This design was run with modified .lib files in place of the original ASAP7 PDK's. Gate delays, capacitances and power were changed (see the excerpt below), so these are not the results of the original ASAP7. The PDK's .lef, .gds and wire RC files are unchanged.

[config.mk]
export PLATFORM = asap7
export DESIGN_NAME = uart_wb_rc_bridge_flat
export DESIGN_NICKNAME = d
export VERILOG_FILES = /design/src/rtl/uart_wb_rc_bridge_if.sv /design/src/rtl/uart_wb_rc_bridge.sv /design/src/flat_wrapper.sv
export SDC_FILE = /design/constraint.sdc
export NUM_CORES = 1
export LEC_CHECK = 0
export BC_NLDM_LIB_FILES = /design/modified/asap7sc7p5t_AO_RVT_FF_nldm_211120.lib /design/modified/asap7sc7p5t_INVBUF_RVT_FF_nldm_220122.lib /design/modified/asap7sc7p5t_OA_RVT_FF_nldm_211120.lib /design/modified/asap7sc7p5t_SIMPLE_RVT_FF_nldm_211120.lib /design/modified/asap7sc7p5t_SEQ_RVT_FF_nldm_220123.lib
export BUFFER_PORTS_ARGS = -buffer_cell BUFx2_ASAP7_75t_R
export CAP_MARGIN = 10
export CORE_UTILIZATION = 50
export CORNER = BC
export CTS_CLUSTER_DIAMETER = 50
export DETAILED_ROUTE_END_ITERATION = 8
export PLACE_DENSITY_LB_ADDON = 0.1
export SLEW_MARGIN = 20
export SYNTH_ARGS = -nofsm -noshare
export SYNTH_HDL_FRONTEND = slang
export SYNTH_SLANG_ARGS = --single-unit
export TNS_END_PERCENT = 10
[constraint.sdc]
# times in ps, capacitances in fF
create_clock -name clk -period 385 [get_ports clk]
set_clock_uncertainty 15 [all_clocks]
set_input_delay 38.5 -clock clk [delete_from_list [all_inputs] [get_ports clk]]
set_output_delay 38.5 -clock clk [all_outputs]
set_load 3 [all_outputs]
[src/rtl/uart_wb_rc_bridge_if.sv]
// Opcode encoding shared by the bridge and its fabric, plus the bundled
// Wishbone-slave / C2F-request-response interface used as the bridge port.
package uart_wb_rc_pkg;
  typedef enum logic [1:0] {
    RD     = 2'b00,
    WR     = 2'b01,
    RD_RSP = 2'b10,
    WR_RSP = 2'b11
  } t_opcode;
endpackage

interface uart_wb_rc_bridge_if;
  import uart_wb_rc_pkg::*;

  logic        wb_cyc_i;
  logic        wb_stb_i;
  logic        wb_we_i;
  logic [31:0] wb_adr_i;
  logic [31:0] wb_dat_i;
  logic [3:0]  wb_sel_i;
  logic [31:0] wb_dat_o;
  logic        wb_ack_o;
  logic        wb_err_o;

  logic        C2F_ReqValidQ500H;
  t_opcode     C2F_ReqOpcodeQ500H;
  logic [31:0] C2F_ReqAddressQ500H;
  logic [31:0] C2F_ReqDataQ500H;
  logic [1:0]  C2F_ReqThreadIDQ500H;
  logic        C2F_RspValidQ502H;
  t_opcode     C2F_RspOpcodeQ502H;
  logic [31:0] C2F_RspDataQ502H;
  logic [1:0]  C2F_RspThreadIDQ502H;
  logic        C2F_RspStall;

  // Bridge side: Wishbone slave toward the gateway, request master toward the ring.
  modport slave (
    input  wb_cyc_i, wb_stb_i, wb_we_i, wb_adr_i, wb_dat_i, wb_sel_i,
    output wb_dat_o, wb_ack_o, wb_err_o,
    output C2F_ReqValidQ500H, C2F_ReqOpcodeQ500H, C2F_ReqAddressQ500H,
           C2F_ReqDataQ500H, C2F_ReqThreadIDQ500H,
    input  C2F_RspValidQ502H, C2F_RspOpcodeQ502H, C2F_RspDataQ502H,
           C2F_RspThreadIDQ502H, C2F_RspStall
  );

  // Environment side: the gateway master plus the ring fabric.
  modport master (
    output wb_cyc_i, wb_stb_i, wb_we_i, wb_adr_i, wb_dat_i, wb_sel_i,
    input  wb_dat_o, wb_ack_o, wb_err_o,
    input  C2F_ReqValidQ500H, C2F_ReqOpcodeQ500H, C2F_ReqAddressQ500H,
           C2F_ReqDataQ500H, C2F_ReqThreadIDQ500H,
    output C2F_RspValidQ502H, C2F_RspOpcodeQ502H, C2F_RspDataQ502H,
           C2F_RspThreadIDQ502H, C2F_RspStall
  );
endinterface

[src/rtl/uart_wb_rc_bridge.sv]
// Wishbone slave to C2F ring bridge: one outstanding transaction, thread-ID
// matched responses, bounded wait with error termination.
module uart_wb_rc_bridge
  import uart_wb_rc_pkg::*;
#(
  parameter logic [1:0] THREAD_ID      = 2'd0,
  parameter int         TIMEOUT_CYCLES = 1023
) (
  input  logic                 clk,
  input  logic                 rstn,
  uart_wb_rc_bridge_if.slave   bus
);

  localparam int CNT_W = ($clog2(TIMEOUT_CYCLES + 1) > 10) ? $clog2(TIMEOUT_CYCLES + 1) : 10;
  localparam logic [CNT_W:0] C_TMO = (CNT_W + 1)'(TIMEOUT_CYCLES);

  typedef enum logic [2:0] {IDLE, ISSUE, WAIT, ACK, ERR, DRAIN} t_state;

  t_state           r_state;
  logic             r_we;
  logic [31:0]      r_adr;
  logic [31:0]      r_dat;
  logic [31:0]      r_rdat;
  logic [1:0]       r_tid;
  logic             r_ack;
  logic             r_err;
  logic [CNT_W-1:0] r_cnt;

  logic w_match;
  logic w_tmo;

  assign w_match = bus.C2F_RspValidQ502H &&
                   (bus.C2F_RspThreadIDQ502H == THREAD_ID) &&
                   (bus.C2F_RspOpcodeQ502H == (r_we ? WR_RSP : RD_RSP));
  // Expiry fires in the cycle that would be the TIMEOUT_CYCLES-th wait cycle.
  assign w_tmo   = ({1'b0, r_cnt} + (CNT_W + 1)'(1)) >= C_TMO;

  always_ff @(posedge clk or negedge rstn) begin
    if (!rstn) begin
      r_state <= IDLE;
      r_we    <= 1'b0;
      r_adr   <= '0;
      r_dat   <= '0;
      r_rdat  <= '0;
      r_tid   <= '0;
      r_ack   <= 1'b0;
      r_err   <= 1'b0;
      r_cnt   <= '0;
    end else begin
      r_ack <= 1'b0;
      r_err <= 1'b0;
      case (r_state)
        IDLE: begin
          r_rdat <= '0;
          if (bus.wb_cyc_i && bus.wb_stb_i) begin
            if (bus.wb_sel_i != 4'hF) begin
              r_state <= ERR;
              r_err   <= 1'b1;
              r_rdat  <= 32'hDEAD_BEEF;
            end else begin
              r_state <= ISSUE;
              r_we    <= bus.wb_we_i;
              r_adr   <= bus.wb_adr_i;
              r_dat   <= bus.wb_we_i ? bus.wb_dat_i : 32'h0;
              r_tid   <= THREAD_ID;
            end
          end
        end
        ISSUE: begin
          if (!bus.wb_cyc_i) begin
            r_state <= IDLE;
          end else if (!bus.C2F_RspStall) begin
            r_state <= WAIT;
            r_cnt   <= '0;
          end
        end
        WAIT: begin
          // An abandoned cycle still has a response in flight; soak it up in DRAIN.
          if (!bus.wb_cyc_i) begin
            r_state <= DRAIN;
            r_cnt   <= r_cnt + CNT_W'(1);
          end else if (w_match) begin
            r_state <= ACK;
            r_ack   <= 1'b1;
            r_rdat  <= r_we ? 32'h0 : bus.C2F_RspDataQ502H;
          end else if (w_tmo) begin
            r_state <= ERR;
            r_err   <= 1'b1;
            r_rdat  <= 32'hDEAD_BEEF;
          end else begin
            r_cnt <= r_cnt + CNT_W'(1);
          end
        end
        DRAIN: begin
          if (w_match || w_tmo) r_state <= IDLE;
          else                  r_cnt   <= r_cnt + CNT_W'(1);
        end
        ACK, ERR: r_state <= IDLE;
        default:  r_state <= IDLE;
      endcase
    end
  end

  // Request valid follows stall combinationally so a stalled request is held, never lost.
  assign bus.C2F_ReqValidQ500H    = (r_state == ISSUE) && bus.wb_cyc_i && !bus.C2F_RspStall;
  assign bus.C2F_ReqOpcodeQ500H   = r_we ? WR : RD;
  assign bus.C2F_ReqAddressQ500H  = r_adr;
  assign bus.C2F_ReqDataQ500H     = r_dat;
  assign bus.C2F_ReqThreadIDQ500H = r_tid;
  assign bus.wb_dat_o             = r_rdat;
  assign bus.wb_ack_o             = r_ack;
  assign bus.wb_err_o             = r_err;

endmodule

[src/flat_wrapper.sv]
// flat-port wrapper written by rule: the top's interface ports become plain ports
module uart_wb_rc_bridge_flat import uart_wb_rc_pkg::*;
#(
  parameter logic [1:0] THREAD_ID      = 2'd0,
  parameter int         TIMEOUT_CYCLES = 1023
)
  (clk, rstn, bus_wb_cyc_i, bus_wb_stb_i, bus_wb_we_i, bus_wb_adr_i, bus_wb_dat_i, bus_wb_sel_i, bus_wb_dat_o, bus_wb_ack_o, bus_wb_err_o, bus_C2F_ReqValidQ500H, bus_C2F_ReqOpcodeQ500H, bus_C2F_ReqAddressQ500H, bus_C2F_ReqDataQ500H, bus_C2F_ReqThreadIDQ500H, bus_C2F_RspValidQ502H, bus_C2F_RspOpcodeQ502H, bus_C2F_RspDataQ502H, bus_C2F_RspThreadIDQ502H, bus_C2F_RspStall);
  uart_wb_rc_bridge_if bus_i ();
  input  logic clk;
  input  logic rstn;
  input wire logic [$bits(bus_i.wb_cyc_i)-1:0] bus_wb_cyc_i;
  input wire logic [$bits(bus_i.wb_stb_i)-1:0] bus_wb_stb_i;
  input wire logic [$bits(bus_i.wb_we_i)-1:0] bus_wb_we_i;
  input wire logic [$bits(bus_i.wb_adr_i)-1:0] bus_wb_adr_i;
  input wire logic [$bits(bus_i.wb_dat_i)-1:0] bus_wb_dat_i;
  input wire logic [$bits(bus_i.wb_sel_i)-1:0] bus_wb_sel_i;
  output wire logic [$bits(bus_i.wb_dat_o)-1:0] bus_wb_dat_o;
  output wire logic [$bits(bus_i.wb_ack_o)-1:0] bus_wb_ack_o;
  output wire logic [$bits(bus_i.wb_err_o)-1:0] bus_wb_err_o;
  output wire logic [$bits(bus_i.C2F_ReqValidQ500H)-1:0] bus_C2F_ReqValidQ500H;
  output wire logic [$bits(bus_i.C2F_ReqOpcodeQ500H)-1:0] bus_C2F_ReqOpcodeQ500H;
  output wire logic [$bits(bus_i.C2F_ReqAddressQ500H)-1:0] bus_C2F_ReqAddressQ500H;
  output wire logic [$bits(bus_i.C2F_ReqDataQ500H)-1:0] bus_C2F_ReqDataQ500H;
  output wire logic [$bits(bus_i.C2F_ReqThreadIDQ500H)-1:0] bus_C2F_ReqThreadIDQ500H;
  input wire logic [$bits(bus_i.C2F_RspValidQ502H)-1:0] bus_C2F_RspValidQ502H;
  input wire logic [$bits(bus_i.C2F_RspOpcodeQ502H)-1:0] bus_C2F_RspOpcodeQ502H;
  input wire logic [$bits(bus_i.C2F_RspDataQ502H)-1:0] bus_C2F_RspDataQ502H;
  input wire logic [$bits(bus_i.C2F_RspThreadIDQ502H)-1:0] bus_C2F_RspThreadIDQ502H;
  input wire logic [$bits(bus_i.C2F_RspStall)-1:0] bus_C2F_RspStall;
  assign bus_i.wb_cyc_i = bus_wb_cyc_i;
  assign bus_i.wb_stb_i = bus_wb_stb_i;
  assign bus_i.wb_we_i = bus_wb_we_i;
  assign bus_i.wb_adr_i = bus_wb_adr_i;
  assign bus_i.wb_dat_i = bus_wb_dat_i;
  assign bus_i.wb_sel_i = bus_wb_sel_i;
  assign bus_wb_dat_o = bus_i.wb_dat_o;
  assign bus_wb_ack_o = bus_i.wb_ack_o;
  assign bus_wb_err_o = bus_i.wb_err_o;
  assign bus_C2F_ReqValidQ500H = bus_i.C2F_ReqValidQ500H;
  assign bus_C2F_ReqOpcodeQ500H = bus_i.C2F_ReqOpcodeQ500H;
  assign bus_C2F_ReqAddressQ500H = bus_i.C2F_ReqAddressQ500H;
  assign bus_C2F_ReqDataQ500H = bus_i.C2F_ReqDataQ500H;
  assign bus_C2F_ReqThreadIDQ500H = bus_i.C2F_ReqThreadIDQ500H;
  assign bus_i.C2F_RspValidQ502H = bus_C2F_RspValidQ502H;
  assign bus_i.C2F_RspOpcodeQ502H = bus_C2F_RspOpcodeQ502H;
  assign bus_i.C2F_RspDataQ502H = bus_C2F_RspDataQ502H;
  assign bus_i.C2F_RspThreadIDQ502H = bus_C2F_RspThreadIDQ502H;
  assign bus_i.C2F_RspStall = bus_C2F_RspStall;
  uart_wb_rc_bridge #(.THREAD_ID(THREAD_ID), .TIMEOUT_CYCLES(TIMEOUT_CYCLES)) u_core (.clk(clk), .rstn(rstn), .bus(bus_i));
endmodule
[asap7_excerpts/config.mk]
# From asap7/config.mk (excerpt)
# The design's config.mk overrides what is set with ?=.
export DONT_USE_CELLS          = *x1p*_ASAP7* *xp*_ASAP7*
export DONT_USE_CELLS          += SDF* ICG*
export MIN_ROUTING_LAYER       ?= M2
export MIN_CLK_ROUTING_LAYER   ?= M4
export MAX_ROUTING_LAYER       ?= M7
[asap7_excerpts/tech.lef]
# From asap7/lef/asap7_tech_1x_201209.lef (excerpt)
LAYER M1
  TYPE ROUTING ;
  DIRECTION VERTICAL ;
  PITCH 0.036 ;
  WIDTH 0.018 ;
END M1
LAYER M2
  TYPE ROUTING ;
  DIRECTION HORIZONTAL ;
  WIDTH 0.018 ;
  PITCH 0.045 0.036 ;
END M2
LAYER M3
  TYPE ROUTING ;
  DIRECTION VERTICAL ;
  PITCH 0.036 ;
  WIDTH 0.018 ;
END M3
LAYER M4
  TYPE ROUTING ;
  DIRECTION HORIZONTAL ;
  PITCH 0.048 ;
  WIDTH 0.024 ;
END M4
LAYER M5
  TYPE ROUTING ;
  DIRECTION VERTICAL ;
  PITCH 0.048 ;
  WIDTH 0.024 ;
END M5
LAYER M6
  TYPE ROUTING ;
  DIRECTION HORIZONTAL ;
  PITCH 0.064 ;
  WIDTH 0.032 ;
END M6
LAYER M7
  TYPE ROUTING ;
  DIRECTION VERTICAL ;
  PITCH 0.064 ;
  WIDTH 0.032 ;
  TYPE ROUTING ;
  DIRECTION VERTICAL ;
END M7
# From asap7/lef/asap7sc7p5t_28_R_1x_220121a.lef (excerpt)
SITE asap7sc7p5t
  CLASS CORE ;
  SIZE 0.054 BY 0.270 ;
END asap7sc7p5t
[asap7_excerpts/setRC.tcl]
# From asap7/setRC.tcl (excerpt)
# kohm/um and fF/um, for estimates until the routed wires are extracted.
set_layer_rc -layer M2 -resistance 4.62311E-02 -capacitance 1.84542E-01
set_layer_rc -layer M3 -resistance 3.63251E-02 -capacitance 1.53955E-01
set_layer_rc -layer M4 -resistance 2.03083E-02 -capacitance 1.89434E-01
set_layer_rc -layer M5 -resistance 1.93005E-02 -capacitance 1.71593E-01
set_layer_rc -layer M6 -resistance 1.18619E-02 -capacitance 1.76146E-01
set_layer_rc -layer M7 -resistance 1.25311E-02 -capacitance 1.47030E-01
set_wire_rc -signal -resistance 3.23151E-02 -capacitance 1.73323E-01
set_wire_rc -clock -resistance 5.13971E-02 -capacitance 1.44549E-01
[asap7_excerpts/modified/cells.lib]
/* modified .lib (not the original values) */
/* An excerpt, not the whole library; the values are the modified ones that the flow read. It holds,
   for a selection of cell families, the type with the most total area after synthesis of run 1. It
   also covers part of the worst setup path after synthesis of run 1. Delay tables are given for
   some arcs of that path, cut to the rows and columns near its slews and loads. Where several
   tables fit an arc's edges, the slowest sets its delay; tables that set no delay on this path are
   left out. Further tables are examples, with their first few index points only. Units and nominal
   conditions, the same in each file, are given once. Everything else is left out. */
/* /design/modified/asap7sc7p5t_AO_RVT_FF_nldm_211120.lib (modified) */
library (asap7sc7p5t_AO_RVT_FF_nldm_211120) {
  delay_model : table_lookup;
  capacitive_load_unit (1,ff);
  leakage_power_unit : "1pW";
  time_unit : "1ps";
  voltage_unit : "1V";
  input_threshold_pct_fall : 50;
  input_threshold_pct_rise : 50;
  nom_voltage : 0.77;
  output_threshold_pct_fall : 50;
  output_threshold_pct_rise : 50;
  slew_lower_threshold_pct_fall : 10;
  slew_lower_threshold_pct_rise : 10;
  slew_upper_threshold_pct_fall : 90;
  slew_upper_threshold_pct_rise : 90;
  lu_table_template (delay_template_7x7_x1) {
    variable_1 : input_net_transition;
    variable_2 : total_output_net_capacitance;
  }
  power_lut_template (power_template_7x7_x1) {
    variable_1 : input_transition_time;
    variable_2 : total_output_net_capacitance;
  }
  cell (AO21x1_ASAP7_75t_R) {
    area : 0.08748;
    leakage_power () {
      value : 71.3531;
    }
    pin (Y) {
      direction : output;
      function : "(A1 * A2) + (B)";
      timing () {
        related_pin : "B";
        timing_sense : positive_unate;
        timing_type : combinational;
        when : "(!A1 * A2)";
        cell_rise (delay_template_7x7_x1) {
          index_1 ("10, 20");
          index_2 ("0.72, 1.44, 2.88");
          values ( \
            "19.6408, 23.1377, 29.6619", \
            "23.1625, 26.7318, 33.321" \
          );
        }
      }
      internal_power () {
        related_pin : "B";
        when : "(!A1 * !A2)";
        rise_power (power_template_7x7_x1) {
          index_1 ("5, 10, 20");
          index_2 ("0.72, 1.44, 2.88");
          values ( \
            "0.151967, 0.159116, 0.165316", \
            "0.14467, 0.150553, 0.15697", \
            "0.140398, 0.14573, 0.152507" \
          );
        }
      }
    }
    pin (A1) {
      direction : input;
      capacitance : 0.496006;
    }
    pin (A2) {
      direction : input;
      capacitance : 0.507338;
    }
    pin (B) {
      direction : input;
      capacitance : 0.50757;
    }
  }
}
/* /design/modified/asap7sc7p5t_INVBUF_RVT_FF_nldm_220122.lib (modified) */
library (asap7sc7p5t_INVBUF_RVT_FF_nldm_211120) {
  lu_table_template (delay_template_7x7_x1) {
    variable_1 : input_net_transition;
    variable_2 : total_output_net_capacitance;
  }
  cell (BUFx2_ASAP7_75t_R) {
    area : 0.0729;
    leakage_power () {
      value : 60.0152;
    }
    pin (Y) {
      direction : output;
      function : "A";
      timing () {
        related_pin : "A";
        timing_sense : positive_unate;
        timing_type : combinational;
        cell_rise (delay_template_7x7_x1) {
          index_1 ("5, 10, 20");
          index_2 ("2.88, 5.76");
          values ( \
            "19.9925, 25.4059", \
            "22.0201, 27.4369", \
            "25.6083, 31.0113" \
          );
        }
      }
    }
    pin (A) {
      direction : input;
      capacitance : 0.600124;
    }
  }
  cell (INVx1_ASAP7_75t_R) {
    area : 0.04374;
    leakage_power () {
      value : 20.5482;
    }
    pin (Y) {
      direction : output;
      function : "!A";
      timing () {
        related_pin : "A";
        timing_sense : negative_unate;
        timing_type : combinational;
        cell_fall (delay_template_7x7_x1) {
          index_1 ("20, 40, 80");
          index_2 ("2.88, 5.76");
          values ( \
            "22.2563, 32.9363", \
            "28.9762, 42.2373", \
            "37.2326, 55.2217" \
          );
        }
      }
    }
    pin (A) {
      direction : input;
      capacitance : 0.512787;
    }
  }
}
/* /design/modified/asap7sc7p5t_OA_RVT_FF_nldm_211120.lib (modified) */
library (asap7sc7p5t_OA_RVT_FF_nldm_211120) {
  lu_table_template (delay_template_7x7_x1) {
    variable_1 : input_net_transition;
    variable_2 : total_output_net_capacitance;
  }
  cell (OA31x2_ASAP7_75t_R) {
    area : 0.2187;
    leakage_power () {
      value : 113.781;
    }
    pin (Y) {
      direction : output;
      function : "(A1 * B1) + (A2 * B1) + (A3 * B1)";
      timing () {
        related_pin : "A2";
        timing_sense : positive_unate;
        timing_type : combinational;
        cell_rise (delay_template_7x7_x1) {
          index_1 ("20, 40");
          index_2 ("1.44, 2.88");
          values ( \
            "25.8514, 28.8033", \
            "31.2391, 34.245" \
          );
        }
      }
    }
    pin (A1) {
      direction : input;
      capacitance : 0.781487;
    }
    pin (A2) {
      direction : input;
      capacitance : 0.784933;
    }
    pin (A3) {
      direction : input;
      capacitance : 0.926952;
    }
    pin (B1) {
      direction : input;
      capacitance : 0.444931;
    }
  }
}
/* /design/modified/asap7sc7p5t_SIMPLE_RVT_FF_nldm_211120.lib (modified) */
library (asap7sc7p5t_SIMPLE_RVT_FF_nldm_250407) {
  lu_table_template (delay_template_7x7) {
    variable_1 : input_net_transition;
    variable_2 : total_output_net_capacitance;
  }
  power_lut_template (power_template_7x7) {
    variable_1 : input_transition_time;
    variable_2 : total_output_net_capacitance;
  }
  cell (AND3x1_ASAP7_75t_R) {
    area : 0.08748;
    cell_leakage_power : 54.1651;
    leakage_power () {
      value : 54.1651;
    }
    pin (Y) {
      direction : output;
      function : "(A * B * C)";
      internal_power () {
        related_pin : "C";
        rise_power (power_template_7x7) {
          index_1 ("5, 10, 20");
          index_2 ("0.72, 1.44, 2.88");
          values ( \
            "0.423686, 0.435192, 0.449076", \
            "0.411193, 0.422575, 0.436502", \
            "0.399602, 0.407048, 0.419454" \
          );
        }
      }
    }
    pin (A) {
      direction : input;
      capacitance : 0.614123;
    }
    pin (B) {
      direction : input;
      capacitance : 0.5757;
    }
    pin (C) {
      direction : input;
      capacitance : 0.606692;
    }
  }
  cell (AND4x1_ASAP7_75t_R) {
    area : 0.10206;
    pin (Y) {
      direction : output;
      function : "(A * B * C * D)";
      timing () {
        related_pin : "C";
        timing_sense : positive_unate;
        timing_type : combinational;
        cell_rise (delay_template_7x7) {
          index_1 ("20, 40");
          index_2 ("0.72, 1.44");
          values ( \
            "33.2513, 37.342", \
            "36.3733, 40.5952" \
          );
        }
      }
    }
    pin (A) {
      direction : input;
      capacitance : 0.618135;
    }
    pin (B) {
      direction : input;
      capacitance : 0.577027;
    }
    pin (C) {
      direction : input;
      capacitance : 0.575384;
    }
    pin (D) {
      direction : input;
      capacitance : 0.592253;
    }
  }
  cell (NAND2x1_ASAP7_75t_R) {
    area : 0.08748;
    cell_leakage_power : 46.0044;
    leakage_power () {
      value : 46.0044;
    }
    pin (Y) {
      direction : output;
      function : "(!A) + (!B)";
      timing () {
        related_pin : "A";
        timing_sense : negative_unate;
        timing_type : combinational;
        cell_rise (delay_template_7x7) {
          index_1 ("40, 80, 160");
          index_2 ("2.88, 5.76");
          values ( \
            "29.358, 39.5182", \
            "39.7154, 53.0012", \
            "54.8578, 72.2473" \
          );
        }
      }
    }
    pin (A) {
      direction : input;
      capacitance : 1.03582;
    }
    pin (B) {
      direction : input;
      capacitance : 1.03733;
    }
  }
  cell (NOR2x1_ASAP7_75t_R) {
    area : 0.08748;
    cell_leakage_power : 43.5793;
    leakage_power () {
      value : 43.5793;
    }
    pin (Y) {
      direction : output;
      function : "(!A * !B)";
      timing () {
        related_pin : "A";
        timing_sense : negative_unate;
        timing_type : combinational;
        cell_rise (delay_template_7x7) {
          index_1 ("5, 10");
          index_2 ("0.72, 1.44, 2.88");
          values ( \
            "7.55087, 9.65316, 13.765", \
            "8.90717, 11.0766, 15.2089" \
          );
        }
      }
    }
    pin (A) {
      direction : input;
      capacitance : 0.882446;
    }
    pin (B) {
      direction : input;
      capacitance : 0.894394;
    }
  }
  cell (OR4x1_ASAP7_75t_R) {
    area : 0.10206;
    cell_leakage_power : 58.0466;
    leakage_power () {
      value : 58.0466;
    }
    pin (Y) {
      direction : output;
      function : "(A) + (B) + (C) + (D)";
      timing () {
        related_pin : "A";
        timing_sense : positive_unate;
        timing_type : combinational;
        cell_rise (delay_template_7x7) {
          index_1 ("5, 10, 20");
          index_2 ("0.72, 1.44");
          values ( \
            "11.9822, 14.4562", \
            "13.6943, 16.1713", \
            "16.0543, 18.5807" \
          );
        }
      }
    }
    pin (A) {
      direction : input;
      capacitance : 0.479559;
    }
    pin (B) {
      direction : input;
      capacitance : 0.447961;
    }
    pin (C) {
      direction : input;
      capacitance : 0.447004;
    }
    pin (D) {
      direction : input;
      capacitance : 0.460223;
    }
  }
  cell (TIEHIx1_ASAP7_75t_R) {
    area : 0.04374;
    cell_leakage_power : 0.639986;
    leakage_power () {
      value : 0.639986;
    }
    pin (H) {
      direction : output;
      function : "1";
    }
  }
  cell (XNOR2x1_ASAP7_75t_R) {
    area : 0.17496;
    cell_leakage_power : 91.4289;
    leakage_power () {
      value : 91.4289;
    }
    pin (Y) {
      direction : output;
      function : "(A * B) + (!A * !B)";
      timing () {
        related_pin : "A";
        timing_sense : non_unate;
        timing_type : combinational;
        cell_rise (delay_template_7x7) {
          index_1 ("5, 10, 20");
          index_2 ("0.72, 1.44");
          values ( \
            "8.08061, 10.2398", \
            "9.78989, 11.9084", \
            "12.4888, 15.115" \
          );
        }
      }
    }
    pin (A) {
      direction : input;
      capacitance : 1.56353;
    }
    pin (B) {
      direction : input;
      capacitance : 1.58029;
    }
  }
}
/* /design/modified/asap7sc7p5t_SEQ_RVT_FF_nldm_220123.lib (modified) */
library (asap7sc7p5t_SEQ_RVT_FF_nldm_220123) {
  lu_table_template (delay_template_7x7) {
    variable_1 : input_net_transition;
    variable_2 : total_output_net_capacitance;
  }
  power_lut_template (passive_power_template_7x1) {
    variable_1 : input_transition_time;
  }
  cell (DFFASRHQNx1_ASAP7_75t_R) {
    area : 0.37908;
    leakage_power () {
      value : 125.843;
    }
    pin (QN) {
      direction : output;
      function : "IQN";
      timing () {
        related_pin : "CLK";
        timing_sense : non_unate;
        timing_type : rising_edge;
        cell_rise (delay_template_7x7) {
          index_1 ("5, 10, 20");
          index_2 ("2.88, 5.76");
          values ( \
            "89.3694, 108.048", \
            "92.3185, 110.993", \
            "97.5443, 116.225" \
          );
        }
      }
    }
    pin (CLK) {
      direction : input;
      capacitance : 0.377364;
      internal_power () {
        when : "(!D * !RESETN * !SETN * !QN)";
        rise_power (passive_power_template_7x1) {
          index_1 ("5, 10");
          values ( \
            "0.250875, 0.247245" \
          );
        }
      }
    }
    pin (D) {
      direction : input;
      capacitance : 0.467572;
    }
    pin (RESETN) {
      direction : input;
      capacitance : 0.602182;
    }
    pin (SETN) {
      direction : input;
      capacitance : 0.873345;
    }
    ff (IQN,IQNN) {
      clear : "!SETN";
      clocked_on : "CLK";
      next_state : "!D";
      preset : "!RESETN";
    }
  }
}
(results with the modified .lib)
; ---- After elaboration in Yosys (flattened, before gate mapping)
; Index checks and enable logic that the tools add are counted.
[word_totals]
register_bits = 112
in_bits = 111
out_inout_bits = 103
elab_cells = 78
[classes]
add_sub_neg = 2
magnitude_cmp = 1
eq_ne = 16
muxes = 35
n_bitwise = 1
reduce_logical = 15
[op_table]
columns = operator, count
row1 = $mux 32, 7
row2 = $pmux 32 s2, 1
row3 = $mux 10, 6
row4 = $pmux 10 s3, 1
row5 = $mux 3, 8
row6 = $pmux 3 s4, 1
row7 = $add 10x1->11 const B, 1
row8 = $ge 11x10->1 const B, 1
row9 = $add 10x1->10 const B, 1
row10 = $mux 1, 10
row11 = $ne 3x3->1 const B, 3
row12 = $ne 2x2->1 const B, 4
row13 = $reduce_and 3->1, 2
row14 = $reduce_and 6->1, 1
row15 = $logic_and 1x1->1, 5
row16 = $ne 2x1->1 const B, 2
row17 = $ne 4x2->1 const B, 1
row18 = $ne 4x4->1 const B, 1
row19 = $reduce_and 4->1, 1
row20 = $eq 3x1->1 const B, 1
row21 = $eq 3x2->1 const B, 1
row22 = $eq 3x3->1 const B, 1
row23 = $logic_not 3->1, 1
row24 = $ne 3x1->1 const B, 1
row25 = 8 further kinds, 8

; ---- Depth between registers and ports, before layout
; Gate-level depths: netlist of run 1.
[depth]
word_depth = 6
depth_mapped = 9

; ---- Worst setup path after synthesis of run 1
; Ideal clock, no wire load.
[synth_path]
path_kind = register to register
from = register u_core.r_state[1]
to = register u_core.r_rdat[10], in the netlist u_core.bus.wb_dat_o[10]
arrival_time_ps = 302.3
required_time_ps = 341.5
setup_slack_ps = 39.2
path_stages_with_launch = 8
n_path_buf = 2
path_cell_list = DFFASRHQNx1 > INVx1 > NAND2x1 > AND4x1 > AO21x1 > BUFx2 > BUFx3 > OA31x2
[synth_between]
elab_chain_len = 3
[synth_rtl]
columns = item, line_no
row1 = from (decl), uart_wb_rc_bridge.sv:19  ; t_state r_state;
row2 = from (signal assigned), uart_wb_rc_bridge.sv:40  ; r_state <= IDLE;
row3 = from (signal assigned), uart_wb_rc_bridge.sv:57  ; r_state <= ERR;
row4 = from (signal assigned), uart_wb_rc_bridge.sv:61  ; r_state <= ISSUE;
row5 = $eq 3x2->1 or $logic_not 3->1 (tied branches), uart_wb_rc_bridge.sv:52  ; case (r_state)
row6 = "$ne 3x1->1 (no line), or another cell as far along", n/a
row7 = $reduce_and 3->1 (no line), n/a
row8 = to (signal assigned), uart_wb_rc_bridge.sv:85  ; r_rdat <= r_we ? 32'h0 : bus.C2F_RspDataQ502H;
row9 = to (decl), uart_wb_rc_bridge.sv:23  ; logic [31:0] r_rdat;
; Parallel ways exist; a longest one is shown, timed or not.
; A chain may end at the register's enable or synchronous reset.

; ---- Worst setup path in the final report of run 1
[layout_path]
from = register u_core.r_cnt[4]
to = register u_core.r_rdat[24], in the netlist u_core.bus.wb_dat_o[24]
[layout_between]
elab_chain_len = 4
[layout_rtl]
columns = item, line_no
row1 = from (decl), uart_wb_rc_bridge.sv:27  ; logic [CNT_W-1:0] r_cnt;
row2 = from (signal assigned), uart_wb_rc_bridge.sv:81  ; r_cnt <= r_cnt + CNT_W'(1);
row3 = from (signal assigned), uart_wb_rc_bridge.sv:91  ; r_cnt <= r_cnt + CNT_W'(1);
row4 = from (signal assigned), uart_wb_rc_bridge.sv:96  ; else r_cnt <= r_cnt + CNT_W'(1);
row5 = $add 10x1->11, uart_wb_rc_bridge.sv:36  ; assign w_tmo = ({1'b0, r_cnt} + (CNT_W + 1)'(1)) >= C_TMO;
row6 = $ge 11x10->1, uart_wb_rc_bridge.sv:36
row7 = $ne 3x1->1 (no line), n/a
row8 = $reduce_and 3->1 (no line), n/a
; Every way passes these cells.

; ---- The excerpt's cells in the synthesized netlist of run 1
[synth_cell_usage]
columns = cell_type, count, total_area_um2
row1 = DFFASRHQNx1, 112, 42.457
row2 = AND3x1, 93, 8.136
row3 = AO21x1, 70, 6.124
row4 = OA31x2, 24, 5.249
row5 = INVx1, 114, 4.986
row6 = NAND2x1, 32, 2.799
row7 = BUFx2, 34, 2.479
row8 = OR4x1, 10, 1.021
row9 = NOR2x1, 6, 0.525
row10 = AND4x1, 3, 0.306
row11 = XNOR2x1, 1, 0.175
row12 = TIEHIx1, 1, 0.044
row13 = other types (17), 87, 9.856
row14 = total, 587, 84.156

; ---- Cell delays on the worst setup path before layout of run 1
; Ideal clock, no wire load.
[synth_launch]
path_kind = register to register
launch_clk_at_ps = 0.0
[synth_path_arcs]
columns = cell_type, arc, edges, in_slew_ps, fanout, load_fF, cell_delay_ps, out_arrival_ps
row1 = DFFASRHQNx1, CLK to QN, rise to rise, 0.0, 8, 4.56, 97.3, 97.3
row2 = INVx1, A to Y, rise to fall, 71.5, 5, 3.10, 36.8, 134.1
row3 = NAND2x1, A to Y, fall to rise, 46.8, 4, 3.16, 32.1, 166.2
row4 = AND4x1, C to Y, rise to rise, 37.8, 1, 0.50, 34.8, 201.0
row5 = AO21x1, B to Y, rise to rise, 13.5, 1, 0.60, 20.3, 221.3
row6 = BUFx2, A to Y, rise to rise, 12.8, 6, 4.53, 26.1, 247.4
row7 = BUFx3, A to Y, rise to rise, 21.8, 10, 7.72, 29.7, 277.2
row8 = OA31x2, A2 to Y, rise to rise, 24.7, 1, 0.47, 25.1, 302.3
[synth_capture]
arrival_time_ps = 302.3
required_time_ps = 341.5
setup_slack_ps = 39.2

(results with the modified .lib)
==> results of run 1 <==
## power groups by stage
stage	clock, uW	sequential [uW]	combinational, uW
after global routing	219	533	918
after CTS	207	524	874
after floorplan	0	521	647
final	204	525	879
after detailed placement	0	532	823
after global placement	0	530	810
## worst paths after layout
check | start | end | slack [ps] | cells past startpoint
setup / recovery | u_core.r_cnt[4]$_DFFE_PN0P_ | u_core.bus.wb_dat_o[24]$_DFFE_PN0P_ | 16 | 7
hold / removal | bus_wb_cyc_i | u_core.bus.wb_err_o$_DFF_PN0_ | 4 | 3
setup reg to reg | u_core.r_cnt[4]$_DFFE_PN0P_ | u_core.bus.wb_dat_o[24]$_DFFE_PN0P_ | 16 | 7
hold reg to reg | u_core.bus.wb_dat_o[17]$_DFFE_PN0P_ | u_core.bus.wb_dat_o[17]$_DFFE_PN0P_ | 59 | 1
max in group asynchronous | rstn | u_core.bus.C2F_ReqDataQ500H[5]$_DFFE_PN0P_ | 294 | 6
min in group asynchronous | rstn | u_core.bus.C2F_ReqAddressQ500H[13]$_DFFE_PN0P_ | 23 | 6
## per-layer routing
metal | vias up | wire [um]
M7 | - | 0
M6 | 0 | 0
M5 | 0 | 126
M4 | 139 | 217
M3 | 589 | 1120
M2 | 3927 | 727
M1 | 2814 | -
## tightest hold or removal path, cell delays in order
cell and delay [ps]:
BUFx2 22, AND3x1 23, AO32x1 29
## logic make-up after synthesis
| group | after synthesis |
|---|---|
| AO/OA/AOI/OAI | 141 |
| XOR/XNOR | 1 |
| AND/OR/NAND/NOR | 169 |
| buffers and inverters | 162 |
| flip-flops | 112 |
| other | 2 |
## cell usage after synthesis (all sizes together)
cell type	number
INV	114
DFFASRHQN	112
AND3	93
AO21	70
BUF	48
NAND2	32
OA31	24
AOI21	18
OA21	14
OR4	10
OR2	9
OAI22	8
NOR2	7
AND2	6
OR3	6
AND4	3
NOR3	3
OA211	3
AO31	1
AO32	1
AOI22	1
OAI21	1
TIEHI	1
TIELO	1
XNOR2	1
## cell type report
| type | instances | area, um^2 |
|---|---|---|
| flip-flops and latches | 112 | 42.5 |
| fillers | 836 | 41.8 |
| multi-input cells | 311 | 32.5 |
| repair buffers | 435 | 32.1 |
| tie cells | 115 | 5.03 |
| inverters | 114 | 4.99 |
| well taps | 94 | 2.74 |
| clock buffers | 10 | 1.24 |
| clock inverters | 5 | 0.948 |
## cell usage in the layout, fill, tap and decap left out, types with 2 or more instances in the layout
cell | Yosys | layout
DFFASRHQNx1 | 112 | 112
BUFx6f | 5 | 3
NAND2x1 | 32 | 32
BUFx2 | 34 | 418
OR3x1 | 6 | 6
BUFx4 | 0 | 9
BUFx3 | 8 | 14
OAI22x1 | 8 | 8
OA211x2 | 3 | 3
AND4x1 | 3 | 3
INVx4 | 0 | 2
NOR3x1 | 3 | 3
NOR2x1 | 6 | 6
OA31x2 | 24 | 24
AOI21x1 | 18 | 18
TIELOx1 | 1 | 3
TIEHIx1 | 1 | 112
AND2x2 | 6 | 6
OR4x1 | 10 | 10
AND3x1 | 93 | 93
INVx1 | 114 | 114
OA21x2 | 14 | 14
OR2x2 | 9 | 9
AO21x1 | 70 | 70
## timing repair
item | 4_1_cts | 5_1_grt
hold buffers | 198 | 10
resized for setup | 0 | 0
hold endpoints to repair | 137 | 6
## state kept, by name, summed over array words and instances, names as in the netlist
name,flops
u_core.bus.wb_err_o,1
u_core.bus.C2F_ReqDataQ500H,32
u_core.bus.C2F_ReqAddressQ500H,32
u_core.r_state,3
u_core.r_we,1
u_core.bus.wb_ack_o,1
u_core.bus.wb_dat_o,32
u_core.r_cnt,10
## metrics by stage
step | setup WS [ps] | hold slack, ps | util, % | total power (uW) | instance area [um^2]
finish | 15.5 | 3.79 | 74.5 | 1610 | 122
global route | 4.65 | 0.0647 | 74.5 | 1670 | 122
CTS | 19.3 | -23.6 | 74.0 | 1600 | 121
detailed placement | 31.2 | 19.7 | 63.9 | 1350 | 105
global placement | 38.7 | 19.7 | 63.9 | 1340 | 105
floorplan | 39.2 | -9.12 | - | 1170 | 89.1
==> flow_summary.ini, run 1 <==
[die]
core_um2 = 164
initial_utilization_pct = 51.4
fp.dieArea_um2 = 224
die_y_um = 15.0
num_rows = 47
dieWidth_um = 15.0
ioPinCount = 214

[synth]
synth.top_cell.area_share_pct = 50.5
synth-compound-area-share_pct = 20.2
yosys_warnings = 1
synth_fa_ha_area_share_pct = 0
synthesis.area_um2 = 84.2
synth-simple-area-share_pct = 18.1
synth-seq-cells = 112
synth_area_leaders = DFFASRHQNx1, AND3x1, AO21x1
synth_area_leader_cell = DFFASRHQNx1
synth_comb_area_leader = compound AO/OA/AOI/OAI gates
avgSynthCellArea_um2 = 0.143
synthXorXnorAreaFrac_pct = 0.208
synth-seq-area-share_pct = 50.5
synth_cells = 587
netlist-cell-type-count = 29

[timing]
tns_ps = 0
period_share_pct = 96.0
worst-slew-pin-transition_ps = 136
fmax_mhz = 2710
slew_headroom_pct = 57.4
min_period_ps = 369
final-hold-violation-count = 0
slew_viol_final = 0
finalSetupViolCount = 0
rsz0062_at_grt = no

[finish]
area_growth_pct = 45.0
stdcell_count = 1196
fin_nets = 1209
num_antenna_cells = 0
layout-drive-gt1-share_pct = 46.1

[clock_network]
clkLatencyLatePin_ps = 67
clk_pin_slew_ps = 28
cts_sinks = 112
cts_max_level = 3
cts_setup_buffers = 0
cts_root_buf = BUFx4
cts_tree = done
cts_buffer_depth = 2
cts_buffers = 9

[power]
powerDensity_nw_per_um2 = 13200
combPwrFrac_pct = 54.7
p_int_uw = 951
p_clk_share_pct = 12.7
vdd_drop_max_mv = 5.50
netSwitchingFraction_pct = 40.8
power_frac_seq_pct = 32.6
power.leakage_uw = 0.0425
switchingPower_uw = 657

[route]
wl_per_cell_um = 1.83
wirelength_um = 2190
drtIter0Drc = 178
drt_first_pass_iters = 4
antenna_left = 0
vias = 7469
via_per_inst = 6.24
drcViolationCount = 0

[global_route]
grt_use_m2_pct = 24.8
grtUsageTotal_pct = 11.7
grt_max_degree = 57
m4_usage_pct = 3.01
grt_pass1_wl_um = 3420
grt_pass1_vias = 7147
use_m3_pct = 24.6
grt-ovfl-total = 0
grt_busiest_layer = M2

[worst_setup_path]
end_kind = flip-flop
worstPathMaxFanout = 43
worst_ep_required_time_ps = 427
slowest_stage = DFFASRHQNx1
cp_slowest_stage_delay_ps = 103
cp_num_buf_inv = 2
arrival_ps = 412
crit_top_cell = AOI21x1
cp_top_family = flip-flops
path_class = flip-flop to flip-flop
cp-start-kind = flip-flop
cp_cell_sequence = OR4x1, OR3x1, AO31x2, BUFx6f, AOI21x1, BUFx2, AOI21x1

[placement]
dp_cells = 973
gp_congestion = 0.579
hpwlAfterDp_um = 1470
place.port_buffers = 210

[outcome]
outcome = finished clean

[flow_run]
cap_violations = 0

[min_path]
min_path_type = input pin to flip-flop
Note: power is estimated with default switching activity, not from simulation.
==> inputs of run 2 (changes only) <==
Clock period 385 ps to 470 ps, I/O delays scaled along.
(results with the modified .lib)
==> run 2 against run 1 <==
  * Routed wire length decreased by 5.8%
  * Register-to-register slack improved by 63 ps
  * Power decreased by 21%
  * Combinational power decreased by 22%
  * Hold slack got worse by 4.7 ps
  * Sequential power decreased by 17%
  * The flow now finishes with violations (hold timing)
  * Non-clock buffer count decreased by 67
  * Sequential cell count unchanged
  * Largest power group unchanged
  * Utilization decreased by 3.3 points
  * Critical path depth decreased by 1
  * Global-route usage decreased by 0.65 points
==> flow_summary.ini, run 2 (synthesis gave the netlist of run 1 again) <==
[clock_network]
cts_tree = done
cts_buffer_depth = 2
cts_root_buf = BUFx4
clk_pin_slew_ps = 25
cts_buffers = 9
cts_max_level = 3
cts_setup_buffers = 0
clkLatencyLatePin_ps = 65
hold_buffers = 116
cts_resized = 0
cts_sinks = 112

[power]
power.leakage_uw = 0.0401
combPwrFrac_pct = 53.9
vdd_drop_max_mv = 3.08
powerDensity_nw_per_um2 = 10900
netSwitchingFraction_pct = 40.4
p_int_uw = 759
switchingPower_uw = 515
power_frac_seq_pct = 34.2
p_clk_share_pct = 11.9

[route]
drtIter0Drc = 252
drt_first_pass_iters = 3
m4WireLength_um = 212
via_per_inst = 6.26
vias = 7078
wl_per_cell_um = 1.82
routed-wl-m3_um = 1010
wirelength_um = 2060
drcViolationCount = 0
antenna_left = 0
wl_m2_um = 707

[finish]
final_cell_mix = BUFx2, INVx1, DFFASRHQNx1, TIEHIx1, AND3x1
fin_nets = 1142
num_antenna_cells = 0
layout-drive-gt1-share_pct = 42.6
stdcell_count = 1130
area_growth_pct = 38.6
fillers = 847
final_common_cell = BUFx2
final_core_util_pct = 71.2

[outcome]
outcome = complete, but fails checks
violations = hold timing

[flow_run]
cap_violations = 0

[die]
core_um2 = 164
ioPinCount = 214
dieWidth_um = 15.0
num_rows = 47
fp.dieArea_um2 = 224
die_y_um = 15.0
initial_utilization_pct = 51.4

[timing]
min_period_ps = 391
period_share_pct = 83.3
worst-slew-pin-transition_ps = 229
rsz0062_at_grt = no
slew_viol_final = 0
fmax_mhz = 2550
slew_headroom_pct = 28.5
tns_ps = 0
holdWs_ps = -0.935
final-hold-violation-count = 1
finalSetupViolCount = 0

[placement]
hpwlAfterDp_um = 1430
gp_congestion = 0.593
place.port_buffers = 210
dp_cells = 965

[global_route]
grt_pass1_vias = 6846
grt_max_degree = 113
grt-ovfl-total = 0
grtUsageTotal_pct = 11.0
grt_pass1_wl_um = 3240

[worst_setup_path]
cp_slowest_stage_delay_ps = 109
r2r_end = u_core.bus.wb_dat_o[30]$_DFFE_PN0P_
worstSetupStartpoint = u_core.r_cnt[2]$_DFFE_PN0P_
arrival_ps = 420
reg2reg_slack_ps = 79
worst_ep_required_time_ps = 498
end_kind = flip-flop
path_class = flip-flop to flip-flop
slowest_stage = DFFASRHQNx1
cp_cell_sequence = OR4x1, OR3x1, AO31x2, BUFx6f, NAND2x1, OA31x2
cp-start-kind = flip-flop
regToRegStartpoint = u_core.r_cnt[2]$_DFFE_PN0P_
worstRegToRegCells = 6
worstPathMaxFanout = 64

[min_path]
min_path_type = input pin to async pin
-- run 2: power by group through the flow --
stage,clock (uW),sequential (uW),combinational (uW)
floorplan,0,427,530
global placement,0,442,651
detailed placement,0,442,662
CTS,153,435,682
global route,163,443,718
finish,151,436,687
-- run 2: cell type report --
class	instances	area (um^2)	share of cell area (%)
multi-input cells	311	32.5	27.8
well taps	94	2.74	2.35
clock inverters	4	0.510	0.437
flip-flops and latches	112	42.5	36.4
repair buffers	368	27.2	23.3
clock buffers	12	1.27	1.09
inverters	114	4.99	4.28
tie cells	115	5.03	4.31
-- run 2: worst max-delay path, delay by kind of cell (launching register included) --
kind / cells / cell delay [ps]
AOI/OAI and AO/OA: 2 / 57
buffers and inverters: 1 / 41
DFF: 1 / 109
and+or+nand+nor: 3 / 123
-- run 2: worst max-delay path by stage --
stage,slack (ps),endpoint,cells past startpoint
after floorplan,124,u_core.bus.wb_dat_o[10]$_DFFE_PN0P_,7
after global placement,104,u_core.bus.wb_dat_o[19]$_DFFE_PN0P_,5
after detailed placement,97,u_core.bus.wb_dat_o[26]$_DFFE_PN0P_,6
after CTS,91,u_core.bus.wb_dat_o[26]$_DFFE_PN0P_,6
after global routing,75,u_core.bus.wb_dat_o[15]$_DFFE_PN0P_,6
final,79,u_core.bus.wb_dat_o[30]$_DFFE_PN0P_,6
-- run 2: layer usage --
layer  vias to the layer above  track usage, %  share of wire (%)
M1                        2680               -                  -
M2                        3750            24.5                 34
M3                         515            21.7                 49
M4                         133            3.28                 10
M5                           0            4.76                6.3
M6                           0               0                  0
M7                           -               0                  0
-- run 2: per-stage QoR --
stage | area, um^2 | setup slack, ps | hold slack [ps] | power [uW]
after global routing | 117 | 74.6 | 0.0499 | 1320
after floorplan | 89.1 | 124 | -0.624 | 957
final | 117 | 78.5 | -0.935 | 1270
after global placement | 104 | 104 | 50.6 | 1090
after CTS | 114 | 91.5 | 0.0241 | 1270
after detailed placement | 104 | 96.7 | 49.9 | 1100
==> inputs of run 3 (changes only) <==
Settings changed: ABC_AREA set to 1, CORE_UTILIZATION 50 to 49.
Clock period 470 ps to 340 ps, I/O delays scaled along.
(results with the modified .lib)
==> run 3 against run 2 <==
  * The flow now finishes without violations
  * Sequential cell count is the same
  * Final cell count grew 27%
  * Combinational power grew 80%
  * Non-clock buffer count grew 171
  * Critical path depth grew 6
  * Synthesized cell count grew 20%
  * Critical path type unchanged
  * Critical endpoint is now u_core.bus.wb_dat_o[3]$_DFFE_PN0P_
  * Largest cell class is now multi-input combinational cells
  * Largest power group unchanged
==> flow_summary.ini, run 3 <==
[outcome]
outcome = finished clean

[route]
wirelength_um = 2440
antenna_left = 0
m4WireLength_um = 217
vias = 8381
drt_first_pass_iters = 4
drcViolationCount = 0
wl_m2_um = 825
wl_per_cell_um = 1.70
drtIter0Drc = 155
via_per_inst = 5.84
routed-wl-m3_um = 1270

[die]
num_rows = 52
ioPinCount = 214
die_y_um = 16.1
core_um2 = 198
initial_utilization_pct = 49.5
fp.dieArea_um2 = 261
dieWidth_um = 16.1

[clock_network]
clkLatencyLatePin_ps = 68
cts_buffer_depth = 2
cts_sinks = 112
cts_root_buf = BUFx4
clk_pin_slew_ps = 29
cts_tree = done
cts_max_level = 3
cts_buffers = 9

[power]
power.leakage_uw = 0.0575
switchingPower_uw = 951
power_frac_seq_pct = 30.5
powerDensity_nw_per_um2 = 14700
combPwrFrac_pct = 57.5
p_int_uw = 1210
vdd_drop_max_mv = 4.32
p_clk_share_pct = 12.0
netSwitchingFraction_pct = 44.1
power_uw = 2160

[synth]
synth-main-ff-cell = DFFASRHQNx1
yosys_warnings = 1
yosysMostFrequentCell = INVx1
async_flop_share_pct = 100
netlist-cell-type-count = 30
synthesis.area_um2 = 98.0
synth-seq-cells = 112
synth_common_cells = INVx1, DFFASRHQNx1, NOR2x1
synth_area_leader_cell = DFFASRHQNx1
synth.top_cell.area_share_pct = 43.3
synth-seq-area-share_pct = 43.3
synth_area_leaders = DFFASRHQNx1, OAI21x1, NOR2x1
synth_cells = 707
avgSynthCellArea_um2 = 0.139

[placement]
place.port_buffers = 210
gp_congestion = 0.560
hpwlAfterDp_um = 1510
pre_cts_ws_ps = -0.289

[timing]
final-hold-violation-count = 0
setup_ws_ps = 2.27
period_share_pct = 99.3
rsz0062_at_grt = yes
worst-slew-pin-transition_ps = 158
fmax_mhz = 2960
finalSetupViolCount = 0
tns_ps = 0
slew_headroom_pct = 50.6
min_period_ps = 338
slew_viol_final = 0

[finish]
num_antenna_cells = 0
layout-drive-gt1-share_pct = 48.6
multiInputGateArea_um2 = 44.3
final_cell_mix = BUFx2, INVx1, DFFASRHQNx1, TIEHIx1, NOR2x1
fillers = 1004
fin_nets = 1438
ff_latch_area_um2 = 42.5
area_growth_pct = 49.9
final_common_cell = BUFx2

[flow_run]
cap_violations = 0

[worst_setup_path]
worst_ep_required_time_ps = 369
path_class = flip-flop to flip-flop
arrival_ps = 367
cp-start-kind = flip-flop
end_kind = flip-flop
worstPathMaxFanout = 7

[global_route]
grtUsageTotal_pct = 10.8
grt_pass1_wl_um = 3700
grt_pass1_vias = 7924
grt_max_degree = 98
grt-ovfl-total = 0

[min_path]
min_path_type = input pin to async pin
[run 3: cell count changes in the layout (fill, tap and decap cells not counted), sizes merged, moves of 22 or more]
cell   change
BUF      +170
NOR2      +81
AND3      -80
OAI21     +79
NAND3     +46
INV       +42
OA31      -24
NAND2     +22
[run 3: timing repair]
item / CTS / global route
gates resized for setup: 10 / 4
hold buffers: 232 / 50
setup endpoints to repair: 33 / 75
setup buffers: 8 / 2
pin swaps: 1 / 5
gates cloned: 2 / 3
hold endpoints to repair: 148 / 47
[run 3: cell families (layout without fill, tap and decap cells)]
| logic type | count (synthesis) | in the layout | synth area share, % |
|---|---|---|---|
| buffers and inverters | 202 | 714 | 11.6 |
| and+or+nand+nor | 213 | 213 | 26.1 |
| DFF | 112 | 112 | 43.3 |
| other | 2 | 115 | 0.0892 |
| xor gates and xnor gates | 2 | 2 | 0.327 |
| AOI/OAI and AO/OA | 176 | 176 | 18.6 |
[run 3: worst max-delay path, cell delays in order (launching register included)]
cell and delay (ps):
DFFASRHQNx1 102, NOR2x2 24, NAND2x2 20, NOR3x2 14
INVx2 11, NAND2x1 11, OAI21x1 14, OAI21x1 15
BUFx6f 26, INVx5 12, BUFx6f 21, OAI21x1 12
NAND2x2 12
[run 3: final cells by class]
cell class	instances	area share, %
clock buffers	11	0.923
multi-input cells	391	30.1
repair buffers	539	28.5
well taps	104	2.06
repair inverters	1	0.0695
tie cells	115	3.42
flip-flops and latches	112	28.9
clock inverters	5	1.15
inverters	158	4.89
[run 3: layer usage]
metal  share of wire (%)  GRT usage (%)  vias up
M1                     -              -     3283
M2                    34           22.8     4450
M3                    52           22.9      510
M4                   8.9           3.36      138
M5                   5.2           3.72        0
M6                     0              0        0
M7                     0              0        -
[run 3: stage by stage]
stage          util, %  hold slack [ps]  instance area, um^2  instances
6_report          74.3             2.22                  147       1436
5_1_grt           74.3           -0.228                  147       1436
4_1_cts           71.8            -20.1                  142       1381
3_5_place_dp      61.0             30.3                  121       1123
3_3_place_gp      61.0             28.8                  121       1123
2_1_floorplan        -            -13.6                  103        820
[run 3: worst paths after layout]
kind	start	cells past startpoint	slack, ps	endpoint
setup / recovery	u_core.r_cnt[1]$_DFFE_PN0P_	12	2	u_core.bus.wb_dat_o[3]$_DFFE_PN0P_
hold / removal	rstn	5	2	u_core.bus.C2F_ReqAddressQ500H[7]$_DFFE_PN0P_
setup reg to reg	u_core.r_cnt[1]$_DFFE_PN0P_	12	2	u_core.bus.wb_dat_o[3]$_DFFE_PN0P_
max in group asynchronous	rstn	5	247	u_core.bus.wb_dat_o[26]$_DFFE_PN0P_
min in group clk	bus_wb_cyc_i	6	4	u_core.r_state[2]$_DFFE_PN0P_
hold reg to reg	u_core.r_state[2]$_DFFE_PN0P_	3	68	u_core.r_state[2]$_DFFE_PN0P_
[run 3: power groups by stage]
| stage | sequential (uW) | clock, uW | combinational [uW] |
|---|---|---|---|
| after floorplan | 656 | 0 | 838 |
| after global placement | 666 | 0 | 1110 |
| after detailed placement | 666 | 0 | 1120 |
| after CTS | 657 | 262 | 1220 |
| after global routing | 669 | 274 | 1300 |
| final | 659 | 259 | 1240 |
